$ cat src/rtl/imem_arbiter.sv
// Instruction-memory arbiter: loader write port over two round-robin hart fetch ports.
// Loader port is built only when IMEM_ARB_LOADER_EN is defined; otherwise ld_* are ignored.
module imem_arbiter #(
    parameter int unsigned ADDR_W = 9,
    parameter int unsigned DATA_W = 32
) (
    input  logic              clk,
    input  logic              rst,
    input  logic              f0_req,
    input  logic [ADDR_W-1:0] f0_addr,
    output logic              f0_gnt,
    input  logic              f0_flush,
    output logic              f0_rvalid,
    output logic [DATA_W-1:0] f0_rdata,
    input  logic              f1_req,
    input  logic [ADDR_W-1:0] f1_addr,
    output logic              f1_gnt,
    input  logic              f1_flush,
    output logic              f1_rvalid,
    output logic [DATA_W-1:0] f1_rdata,
    input  logic              ld_valid,
    input  logic [ADDR_W-1:0] ld_addr,
    input  logic [DATA_W-1:0] ld_data,
    output logic              ld_ready,
    output logic [ADDR_W-1:0] mem_addr,
    output logic              mem_we,
    output logic [DATA_W-1:0] mem_wdata,
    input  logic [DATA_W-1:0] mem_rdata
);

    typedef enum logic [1:0] {
        IDLE = 2'd0,
        H0   = 2'd1,
        H1   = 2'd2
    } rtag_t;

    rtag_t             rtag_q, rtag_d;
    logic              rr_last_q, rr_last_d;   // 1: hart 1 was granted last
    logic [ADDR_W-1:0] addr_q, addr_d;
    logic              ld_act;

`ifdef IMEM_ARB_LOADER_EN
    assign ld_act = ld_valid;
`else
    // Reduces to constant 0 while still consuming the unused loader inputs.
    assign ld_act = &{1'b0, ld_valid, ld_addr, ld_data};
`endif

    always_comb begin
        f0_gnt    = 1'b0;
        f1_gnt    = 1'b0;
        ld_ready  = 1'b0;
        mem_we    = 1'b0;
        mem_wdata = '0;
        addr_d    = addr_q;
        rtag_d    = IDLE;
        rr_last_d = rr_last_q;
        if (ld_act) begin
            ld_ready  = 1'b1;
            mem_we    = 1'b1;
            addr_d    = ld_addr;
            mem_wdata = ld_data;
        end else if (f0_req && (!f1_req || rr_last_q)) begin
            f0_gnt    = 1'b1;
            addr_d    = f0_addr;
            rr_last_d = 1'b0;
            rtag_d    = f0_flush ? IDLE : H0;
        end else if (f1_req) begin
            f1_gnt    = 1'b1;
            addr_d    = f1_addr;
            rr_last_d = 1'b1;
            rtag_d    = f1_flush ? IDLE : H1;
        end
    end

    assign mem_addr = addr_d;

    always_ff @(posedge clk or posedge rst) begin
        if (rst) begin
            rtag_q    <= IDLE;
            rr_last_q <= 1'b1;
            addr_q    <= '0;
        end else begin
            rtag_q    <= rtag_d;
            rr_last_q <= rr_last_d;
            addr_q    <= addr_d;
        end
    end

    assign f0_rvalid = (rtag_q == H0) && !f0_flush;
    assign f1_rvalid = (rtag_q == H1) && !f1_flush;
    assign f0_rdata  = mem_rdata;
    assign f1_rdata  = mem_rdata;

endmodule

$ cat config.mk
export PLATFORM = ihp-sg13g2
export DESIGN_NAME = imem_arbiter
export DESIGN_NICKNAME = d
export VERILOG_FILES = /design/src/rtl/imem_arbiter.sv
export SDC_FILE = /design/constraint.sdc
export NUM_CORES = 1
export LEC_CHECK = 0
export BUFFER_PORTS_ARGS = -buffer_cell sg13g2_buf_2
export CAP_MARGIN = 20
export CORE_AREA = 22 22 108 111
export CTS_BUF_LIST = sg13g2_buf_16
export DETAILED_ROUTE_END_ITERATION = 7
export DIE_AREA = 0 0 130 133
export PLACE_DENSITY = 0.8
export SYNTH_ARGS = -nofsm -noshare
export SYNTH_HDL_FRONTEND = slang
export SYNTH_SLANG_ARGS = --single-unit
$ cat constraint.sdc
create_clock -name clk -period 0.9 [get_ports clk]
set_clock_uncertainty 0.1 [all_clocks]
set_input_delay 0.225 -clock clk [delete_from_list [all_inputs] [get_ports clk]]
set_output_delay 0.225 -clock clk [all_outputs]
set_load 0.1 [all_outputs]
==> metrics.cfg, run 1 <==
[power]
netSwitchingFraction = 0.3362
p_switching_mw = 0.8577
clkPwrFrac = 0.256
leakagePower_nw = 322.3
worst_ir_drop_vdd_v = 0.002833
p_comb_frac = 0.428
p_per_area_nw_per_um2 = 918.9
p_int_mw = 1.693
pwr-share-seq = 0.316

[timing]
drv_fanout = 0
slew-limit-headroom = 0.9341
setup_ws_ps = -436.1
setup_viol = 23
hold_viol = 0
fin_crit_ps = 1336
fmax_ghz = 0.7484
tightest_slew_ps = 165.2
finalCritPeriodShare = 1.485
rsz0062_at_grt = true
whs_ps = 133.5
slew_violations = 0

[setup_path]
r2r_slack_ps = -130
cp-end-kind = primary output
worstPathMaxFanout = 8
crit_arrival_ps = 1010
cp_data_required_time_ps = 570
critPathLaunchType = flip-flop
crit_type = flip-flop to primary output

[clock_tree]
clkSlewWorstSetupHoldPaths_ps = 20
cts_buffer_depth = 2
cts_hold_buf = 0
root_buffer = buf_16
cts_sinks = 12
cts_tree = built
cts_made_buffers = 3
htreeDepth = 1
insertion_delay_ps = 120

[synthesis]
netlist_area_sq_um = 1931
synth_seq_cells = 12
ys_seq_area_frac = 0.3045
synth_warnings = 1
syn-instance-count = 173
avgSynthCellArea_sq_um = 11.16
yosysUniqueCellTypes = 15

[cells_and_area]
fill_cells = 481
postLayoutCellArea_sq_um = 2776
multi_input_area_sq_um = 464.5
register_area_sq_um = 591.5
diodes = 0
final_util = 0.3716
nets = 282
drive_gt1_frac = 0.3791
area_growth_pct = 43.80

[global_route]
grt_overflow = 0
grt_start_max_net_pins = 9
first_global_vias = 884
grt_usage = 0.03779
antenna_found_initial = 0
grt_pass1_wl_um = 6962

[floorplan]
core-area_sq_um = 7470
num_rows = 23
die_w_um = 130
nWellTaps = 0
pin_count = 209
die_h_um = 133
die_area_sq_um = 17290
start_util = 0.2584

[placement]
place_hpwl_um = 4086
gp_congestion = 0.5556
dpl_cell_area_sq_um = 2511
io_buffers = 36

[hold_path]
hold_class = input pin to flip-flop

[route]
firstDrtPassIters = 4
vias = 840
wl_metal4_um = 117
wire_per_inst_um = 27.18
dr.max_layer_used = Metal4
drt_iter0_markers = 42
drt_wl_total_um = 4946
drt-metal2-wl_um = 2622
dr_wl_metal3_um = 2206
ant_nets = 0
drc = 0
via_per_inst = 4.615

[run_status]
violations = setup timing
status = finished, violations left

[job]
maxCapViolCount = 0

## state kept, by name (all words and copies together) (netlist names)
signal,flops
addr_q,9
rtag_q,2
rr_last_q,1
## kinds of logic (layout without fill, tap and decap cells)
group | count (synthesis) | in the layout | synth area share
AND/OR/NAND/NOR | 16 | 16 | 0.06861
multiplexers | 9 | 9 | 0.08459
buffers and inverters | 124 | 100 | 0.4615
flip-flops | 12 | 12 | 0.3045
other | 1 | 34 | 0.003759
AO/OA/AOI/OAI | 11 | 11 | 0.07707
## cells in the final DEF, fill, tap and decap left out, types with 2 or more instances in the layout
| master | n |
|---|---|
| inv_2 | 2 |
| nor2_1 | 9 |
| tielo | 34 |
| buf_1 | 18 |
| buf_8 | 6 |
| inv_1 | 20 |
| buf_16 | 16 |
| nor2b_1 | 2 |
| buf_2 | 36 |
| mux2_1 | 9 |
| dfrbpq_1 | 10 |
| a221oi_1 | 9 |
| dfrbpq_2 | 2 |
| nor3_2 | 2 |
## power by group through the flow
stage	logic [mW]	registers (mW)	clock network [mW]
global placement	1.03	0.806	0
detailed placement	1.04	0.809	0
floorplan	1.22	0.808	0
CTS	1.07	0.805	0.660
global route	1.14	0.809	0.676
finish	1.09	0.806	0.654
## final timing paths
kind | to | cells after the start | start
setup / recovery | mem_addr[3] | 7 | rr_last_q$_DFFE_PP1P_
hold / removal | rtag_q[1]$_DFF_PP0_ | 2 | f1_flush
setup reg to reg | addr_q[5]$_DFF_PP0_ | 6 | rr_last_q$_DFFE_PP1P_
hold reg to reg | rr_last_q$_DFFE_PP1P_ | 3 | rr_last_q$_DFFE_PP1P_
max in group asynchronous | addr_q[8]$_DFF_PP0_ | 3 | rst
min in group asynchronous | rr_last_q$_DFFE_PP1P_ | 2 | rst
## layer usage
metal,up-vias,GRT usage
Metal1,431,-
Metal2,377,0.09375
Metal3,32,0.05827
Metal4,0,0.004660
Metal5,-,0
## critical path, stage by stage (launching register included)
cell	delay [ps]
dfrbpq_2	180
nand2b_1	90
and2_2	110
buf_8	90
buf_1	70
a221oi_1	120
buf_2	130
buf_16	90
## cells in the mapped netlist
cell type / number / area (sq um)
buf_1: 99 / 718.5
inv_1: 23 / 125.2
dfrbpq_1: 12 / 587.9
a221oi_1: 9 / 130.6
mux2_1: 9 / 163.3
nor2_1: 9 / 65.32
buf_8: 2 / 47.17
nor2b_1: 2 / 18.14
nor3_1: 2 / 18.14
a21oi_1: 1 / 9.072
and2_2: 1 / 10.89
nand2b_1: 1 / 9.072
nor2_2: 1 / 10.89
o21ai_1: 1 / 9.072
tielo: 1 / 7.258
## per-stage QoR
stage,power [mW],instances,setup TNS [ps],setup slack (ps)
6_report,2.551,182,-4826,-436.1
2_1_floorplan,2.025,206,-18790,-1088
3_5_place_dp,1.854,168,-5636,-423.1
4_1_cts,2.536,177,-4353,-426.1
3_3_place_gp,1.840,168,-4965,-375.4
5_1_grt,2.620,182,-5953,-490.8
## timing repair
action | CTS | global route
gates resized for setup | 8 | 4
setup buffers | 7 | 5
endpoints found under the setup margin | 23 | 23
pin swaps | 6 | 5
## layout make-up
| class | instances | area share |
|---|---|---|
| clock buffer | 3 | 0.04902 |
| inverter | 23 | 0.04837 |
| multi-input combinational | 36 | 0.1673 |
| sequential | 12 | 0.2131 |
| tie | 34 | 0.08889 |
| timing repair buffer | 74 | 0.4333 |
No activity file was read; power rests on OpenSTA's default activity.
==> run 2, diff against run 1 <==
--- a/config.mk
+++ b/config.mk
@@ -7,11 +7,12 @@
 export LEC_CHECK = 0
 export BUFFER_PORTS_ARGS = -buffer_cell sg13g2_buf_2
 export CAP_MARGIN = 20
-export CORE_AREA = 22 22 108 111
+export CORE_AREA = 22 22 104 107
 export CTS_BUF_LIST = sg13g2_buf_16
 export DETAILED_ROUTE_END_ITERATION = 7
-export DIE_AREA = 0 0 130 133
-export PLACE_DENSITY = 0.8
+export DIE_AREA = 0 0 126 129
+export PLACE_DENSITY = 0.84
+export SETUP_SLACK_MARGIN = 0.5
 export SYNTH_ARGS = -nofsm -noshare
 export SYNTH_HDL_FRONTEND = slang
 export SYNTH_SLANG_ARGS = --single-unit
==> constraint.sdc (replaced) <==
create_clock -name clk -period 1.4 [get_ports clk]
set_clock_uncertainty 0.1 [all_clocks]
set_input_delay 0.35 -clock clk [delete_from_list [all_inputs] [get_ports clk]]
set_output_delay 0.35 -clock clk [all_outputs]
set_load 0.1 [all_outputs]
==> run 2 against run 1 <==
Against the previous run: the flow still finishes with violations (setup timing); via count is 4.5% higher; die area is 6.0% lower; register-to-register slack worse by 40 ps; routed wire length is 2.3% higher; worst hold slack better by 85 ps; critical path depth is 11 higher; power is 35% lower; sequential share of layout area is 0.89 points lower; global-route usage is 0.36 points higher; count of clock-buffer cells in the layout stayed put; combinational power is 34% lower; critical endpoint is now rr_last_q$_DFFE_PP1P_; largest power group unchanged.
==> metrics.cfg, run 2 (synthesis results as in run 1) <==
[placement]
place_hpwl_um = 4015  ; -1.7%
gp_congestion = 0.5580  ; +0.43%
io_buffers = 36  ; unchanged

[power]
pwr-share-seq = 0.313  ; -0.003
p_switching_mw = 0.5534  ; -35%
p_per_area_nw_per_um2 = 573.8  ; -38%
total_power_mw = 1.657  ; -35%
p_int_mw = 1.104  ; -35%
netSwitchingFraction = 0.3339  ; -0.002348
p_comb_frac = 0.436  ; +0.008
clkPwrFrac = 0.251  ; -0.005
worst_ir_drop_vdd_v = 0.002685  ; -5.2%
leakagePower_nw = 277.1  ; -14%

[clock_tree]
insertion_delay_ps = 120  ; about the same
cts_hold_buf = 0  ; unchanged
cts_made_buffers = 3  ; unchanged
root_buffer = buf_16
clkSlewWorstSetupHoldPaths_ps = 20  ; about the same
htreeDepth = 1  ; unchanged
cts_tree = built
cts_buffer_depth = 2  ; unchanged
cts_sinks = 12  ; unchanged

[cells_and_area]
diodes = 0  ; unchanged
regMostFlops = addr_q
mostFrequentLayoutCell = buf_2
largest_reg_flops = 9  ; unchanged
nets = 295  ; +4.6%
final_cell_mix = buf_2 (37), tielo (34), buf_1 (30)
top_regs = addr_q: 9 flops, rtag_q: 2 flops, rr_last_q: 1 flops
drive_gt1_frac = 0.3487  ; -0.03040
area_growth_pct = 49.62

[floorplan]
die_area_sq_um = 16250  ; -6.0%
pin_count = 209  ; unchanged
nWellTaps = 0  ; unchanged
core-area_sq_um = 6786  ; -9.2%
die_w_um = 126  ; -3.1%
die_h_um = 129  ; -3.0%
num_rows = 22  ; -4.3%
start_util = 0.2845  ; +0.02605

[setup_path]
worstPathMaxFanout = 3  ; -5
critPathLaunchType = input pin
critPathMostFrequentCell = buf_1
crit_arrival_ps = 1510  ; +500 ps
cp_slowest_cell = buf_1
r2r_slack_ps = -170  ; -40 ps
path_cells = buf_16, nand2b_1, buf_1, buf_1, buf_1, buf_1, buf_1, buf_1, buf_1, buf_1, buf_1, buf_1, buf_2, buf_2, buf_1, buf_1, buf_1, o21ai_1
critical-path-top-delay-family = buffers and inverters
crit_type = input pin to flip-flop
cp_data_required_time_ps = 1290  ; +720 ps
crit_buf_inv = 16  ; +12
cp-end-kind = flip-flop
slowest_delay_ps = 80  ; -100 ps

[timing]
fmax_ghz = 0.6191
drv_fanout = 0  ; unchanged
slew_violations = 0  ; unchanged
fin_crit_ps = 1615
finalCritPeriodShare = 1.154
hold_viol = 0  ; unchanged
setup_ws_ps = -215.2  ; +220.9 ps
tightest_slew_ps = 207.8  ; +42.59 ps
setup_viol = 11  ; -52%
slew-limit-headroom = 0.9171  ; -0.01699
whs_ps = 219.0  ; +85.49 ps
rsz0062_at_grt = true

[global_route]
grt_usage = 0.04141  ; +0.003624
antenna_found_initial = 0  ; unchanged
grt_pass1_wl_um = 6897  ; -0.93%
grt_overflow = 0  ; unchanged
grt_start_max_net_pins = 8  ; -1
first_global_vias = 915  ; +3.5%

[route]
vias = 878  ; +4.5%
via_per_inst = 4.503  ; -2.4%
drc = 0  ; unchanged
drt_iter0_markers = 41  ; -2.4%
firstDrtPassIters = 4  ; unchanged
wire_per_inst_um = 25.94  ; -4.6%
drt_wl_total_um = 5058  ; +2.3%
ant_nets = 0  ; unchanged

[run_status]
violations = setup timing
status = finished, violations left

[job]
maxCapViolCount = 0  ; unchanged

[hold_path]
hold_class = flip-flop to flip-flop

==> run 2: repair_timing <==
item,4_1_cts,5_1_grt
resized for setup,12,8
endpoints found under the setup margin,23,31
setup buffers,25,4
pin swaps,3,1
==> run 2: stage by stage <==
step / setup WS [ps] / setup TNS [ps] / util / instance area, sq um / instances
after floorplan: -712.9 / -12250 / - / 3279 / 206
after global placement: -125.0 / -934.3 / 0.3487 / 2366 / 163
after detailed placement: -132.1 / -1060 / 0.3487 / 2366 / 163
after CTS: -98.50 / -808.7 / 0.4174 / 2832 / 191
after global routing: -277.3 / -2330 / 0.4257 / 2889 / 195
final: -215.2 / -1631 / 0.4257 / 2889 / 195
==> run 2: area by class of cell <==
type,count,area [sq um]
fill,400,3897
sequential,12,589.7
timing repair buffer,87,1321
clock buffer,3,136.1
tie,34,246.8
inverter,23,132.5
multi-input combinational,36,462.7
==> run 2: final timing paths <==
path,from,endpoint,cells after the start
min in group asynchronous,rst,addr_q[2]$_DFF_PP0_,2
hold reg to reg,rr_last_q$_DFFE_PP1P_,rr_last_q$_DFFE_PP1P_,2
setup / recovery,f0_req,rr_last_q$_DFFE_PP1P_,18
hold / removal,rr_last_q$_DFFE_PP1P_,rr_last_q$_DFFE_PP1P_,2
max in group asynchronous,rst,rr_last_q$_DFFE_PP1P_,3
setup reg to reg,rr_last_q$_DFFE_PP1P_,rr_last_q$_DFFE_PP1P_,17
==> run 2: worst register-to-register path, delay by kind of cell (launching register included) <==
family | cells | stage delay, ps
buffers and inverters | 15 | 1000
flip-flops | 1 | 190
AND/OR/NAND/NOR | 1 | 110
AO/OA/AOI/OAI | 1 | 30
==> run 2: power by group through the flow <==
stage | sequential, mW | combinational, mW | clock [mW]
after floorplan | 0.520 | 0.932 | 0
after global placement | 0.518 | 0.647 | 0
after detailed placement | 0.520 | 0.654 | 0
after CTS | 0.517 | 0.705 | 0.421
after global routing | 0.521 | 0.750 | 0.436
final | 0.519 | 0.723 | 0.416
==> run 2: per-layer routing <==
layer | up-vias | wire [um] | track usage
Metal1 | 459 | - | -
Metal2 | 401 | 2898 | 0.1145
Metal3 | 18 | 2037 | 0.05736
Metal4 | 0 | 122 | 0.002404
Metal5 | - | 0 | 0
==> run 3, diff against run 2 <==
--- a/config.mk
+++ b/config.mk
@@ -11,7 +11,9 @@
 export CTS_BUF_LIST = sg13g2_buf_16
 export DETAILED_ROUTE_END_ITERATION = 7
 export DIE_AREA = 0 0 126 129
+export MAX_ROUTING_LAYER = Metal4
 export PLACE_DENSITY = 0.84
+export RECOVER_POWER = 25
 export SETUP_SLACK_MARGIN = 0.5
 export SYNTH_ARGS = -nofsm -noshare
 export SYNTH_HDL_FRONTEND = slang
==> run 3 against run 2 <==
Against the previous run: the flow still finishes with violations (setup timing); sequential share of layout area barely moved; global-route usage increased by 1.7 points; final cell count unchanged; clock power hardly changed; first-iteration DRC count fell by 9.8%; via count stayed put; sequential power about the same; combinational power about the same.
==> metrics.cfg, run 3 (synthesis results as in run 1) <==
[power]
pwr-share-seq = 0.313  ; about the same
leakagePower_nw = 276.9  ; about the same
p_switching_mw = 0.5528  ; -0.11%
netSwitchingFraction = 0.3337  ; about the same
p_comb_frac = 0.436  ; about the same
clkPwrFrac = 0.251  ; about the same
p_per_area_nw_per_um2 = 574.1  ; about the same
worst_ir_drop_vdd_v = 0.002687  ; about the same
p_int_mw = 1.103  ; about the same

[route]
ant_nets = 0  ; unchanged
via_per_inst = 4.503  ; unchanged
vias = 878  ; unchanged
drc = 0  ; unchanged
wire_per_inst_um = 25.82  ; -0.47%
dr_wl_metal3_um = 2047  ; +0.49%
firstDrtPassIters = 4  ; unchanged
drt_iter0_markers = 37  ; -9.8%
drt-metal2-wl_um = 2865  ; -1.1%
wl_metal4_um = 121  ; -0.82%
drt_wl_total_um = 5034  ; -0.47%

[cells_and_area]
diodes = 0  ; unchanged
area_growth_pct = 49.44
stdcell_count = 195  ; unchanged
regMostFlops = addr_q
fill_cells = 400  ; unchanged
drive_gt1_frac = 0.3385  ; -0.01026
final_cell_mix = buf_2 (36), tielo (34), buf_1 (31)
nets = 295  ; unchanged
mostFrequentLayoutCell = buf_2
final_util = 0.4251  ; -0.0005340
largest_reg_flops = 9  ; unchanged
top_regs = addr_q: 9 flops, rtag_q: 2 flops, rr_last_q: 1 flops

[floorplan]
die_area_sq_um = 16250  ; unchanged
nWellTaps = 0  ; unchanged
die_h_um = 129  ; unchanged
start_util = 0.2845  ; unchanged
die_w_um = 126  ; unchanged
core-area_sq_um = 6786  ; unchanged
num_rows = 22  ; unchanged
pin_count = 209  ; unchanged

[placement]
place_hpwl_um = 4015  ; unchanged
io_buffers = 36  ; unchanged
gp_congestion = 0.6955  ; +25%
dp_cells = 163  ; unchanged

[timing]
whs_ps = 219.2  ; +0.1880 ps
rsz0062_at_grt = true
hold_viol = 0  ; unchanged
setup_ws_ps = -211.4  ; +3.808 ps
setup_viol = 11  ; unchanged
fmax_ghz = 0.6206  ; +0.24%
fin_crit_ps = 1611  ; -3.808 ps
setup_tns_ps = -1612  ; +18.87 ps
slew_violations = 0  ; unchanged
slew-limit-headroom = 0.9179  ; about the same
finalCritPeriodShare = 1.151  ; -0.002720
drv_fanout = 0  ; unchanged
tightest_slew_ps = 206.0  ; -1.780 ps

[setup_path]
crit_buf_inv = 16  ; unchanged
crit_arrival_ps = 1500  ; about the same
r2r_start = rr_last_q$_DFFE_PP1P_
r2r_end = rr_last_q$_DFFE_PP1P_
ff2ff_path_depth = 17  ; unchanged
cp_slowest_cell = buf_1
crit_type = input pin to flip-flop
r2r_slack_ps = -160  ; about the same
cp_data_required_time_ps = 1290  ; about the same
path_cells = buf_16, nand2b_1, buf_1, buf_1, buf_1, buf_1, buf_1, buf_1, buf_1, buf_1, buf_1, buf_1, buf_2, buf_2, buf_1, buf_1, buf_1, o21ai_1
critPathMostFrequentCell = buf_1
critPathLaunchType = input pin
worstPathMaxFanout = 3  ; unchanged
slowest_delay_ps = 80  ; about the same
critical-path-top-delay-family = buffers and inverters
cp-end-kind = flip-flop

[clock_tree]
cts_made_buffers = 3  ; unchanged
root_buffer = buf_16
cts_buffer_depth = 2  ; unchanged
insertion_delay_ps = 120  ; about the same
htreeDepth = 1  ; unchanged
cts_tree = built
cts_sinks = 12  ; unchanged
clkSlewWorstSetupHoldPaths_ps = 20  ; about the same

[run_status]
status = finished, violations left
violations = setup timing

[global_route]
first_global_vias = 898  ; -1.9%
grt_overflow = 0  ; unchanged
antenna_found_initial = 0  ; unchanged
grt_start_max_net_pins = 8  ; unchanged
grt_pass1_wl_um = 6962  ; +0.94%
grt_usage = 0.05809  ; +0.01668

[hold_path]
hold_class = flip-flop to flip-flop
hold_end = rr_last_q$_DFFE_PP1P_
hp-start = rr_last_q$_DFFE_PP1P_
min_path_cells = 2  ; unchanged

[job]
maxCapViolCount = 0  ; unchanged

## run 3: cell count changes in the layout (fill, tap and decap cells not counted)
cell   change
buf_1      +1
buf_2      -1
inv_1      +1
inv_2      -1
## run 3: worst max-delay path by stage
stage               slack [ps]               endpoint  startpoint  depth (start not counted)
floorplan                 -710    addr_q[0]$_DFF_PP0_      f0_req                          4
global placement          -130            mem_addr[3]      f0_req                          7
detailed placement        -130            mem_addr[3]      f0_req                          7
CTS                       -100            mem_addr[3]      f0_req                          7
global route              -280  rr_last_q$_DFFE_PP1P_      f0_req                         18
finish                    -210  rr_last_q$_DFFE_PP1P_      f0_req                         18
## run 3: power by group through the flow
stage                     combinational [mW]  sequential (mW)  clock [mW]
final                                  0.722            0.519       0.416
after global routing                   0.750            0.521       0.436
after CTS                              0.705            0.517       0.421
after detailed placement               0.654            0.520           0
after global placement                 0.647            0.518           0
after floorplan                        0.932            0.520           0
## run 3: stage by stage
stage | power (mW) | area, sq um | worst slack [ps]
global route | 1.706 | 2885 | -277.7
floorplan | 1.452 | 3279 | -712.9
detailed placement | 1.174 | 2366 | -132.1
global placement | 1.165 | 2366 | -125.0
finish | 1.656 | 2885 | -211.4
CTS | 1.643 | 2832 | -98.50
## run 3: layer usage
layer / part of all wire / GRT usage
Metal2: 0.57 / 0.1163
Metal3: 0.41 / 0.05714
Metal4: 0.024 / 0.001202
Metal5: 0 / -
## run 3: worst register-to-register path, stage delays in order (launching register included)
cell and delay (ps):
dfrbpq_2 190, nand2b_1 110, buf_1 80, buf_1 70
buf_1 60, buf_1 60, buf_1 70, buf_1 70
buf_1 60, buf_1 60, buf_1 70, buf_1 70
buf_2 70, buf_2 70, buf_1 60, buf_1 60
buf_1 60, o21ai_1 30
## run 3: layout make-up
type                    count  area [sq um]  area share
repair buffers             87          1319      0.4572
flip-flops and latches     12         589.7      0.2044
multi-input cells          36         462.7      0.1604
tie cells                  34         246.8     0.08553
clock buffers               3         136.1     0.04717
inverters                  23         130.6     0.04528
## run 3: what timing repair did
| action | CTS | global route |
|---|---|---|
| setup endpoints to repair | 23 | 31 |
| pin swaps | 3 | 1 |
| setup buffers | 25 | 4 |
| gates cloned | 0 | 0 |
| hold buffers | 0 | 0 |
| endpoints found under the hold margin | 0 | 0 |
| gates resized for setup | 12 | 8 |
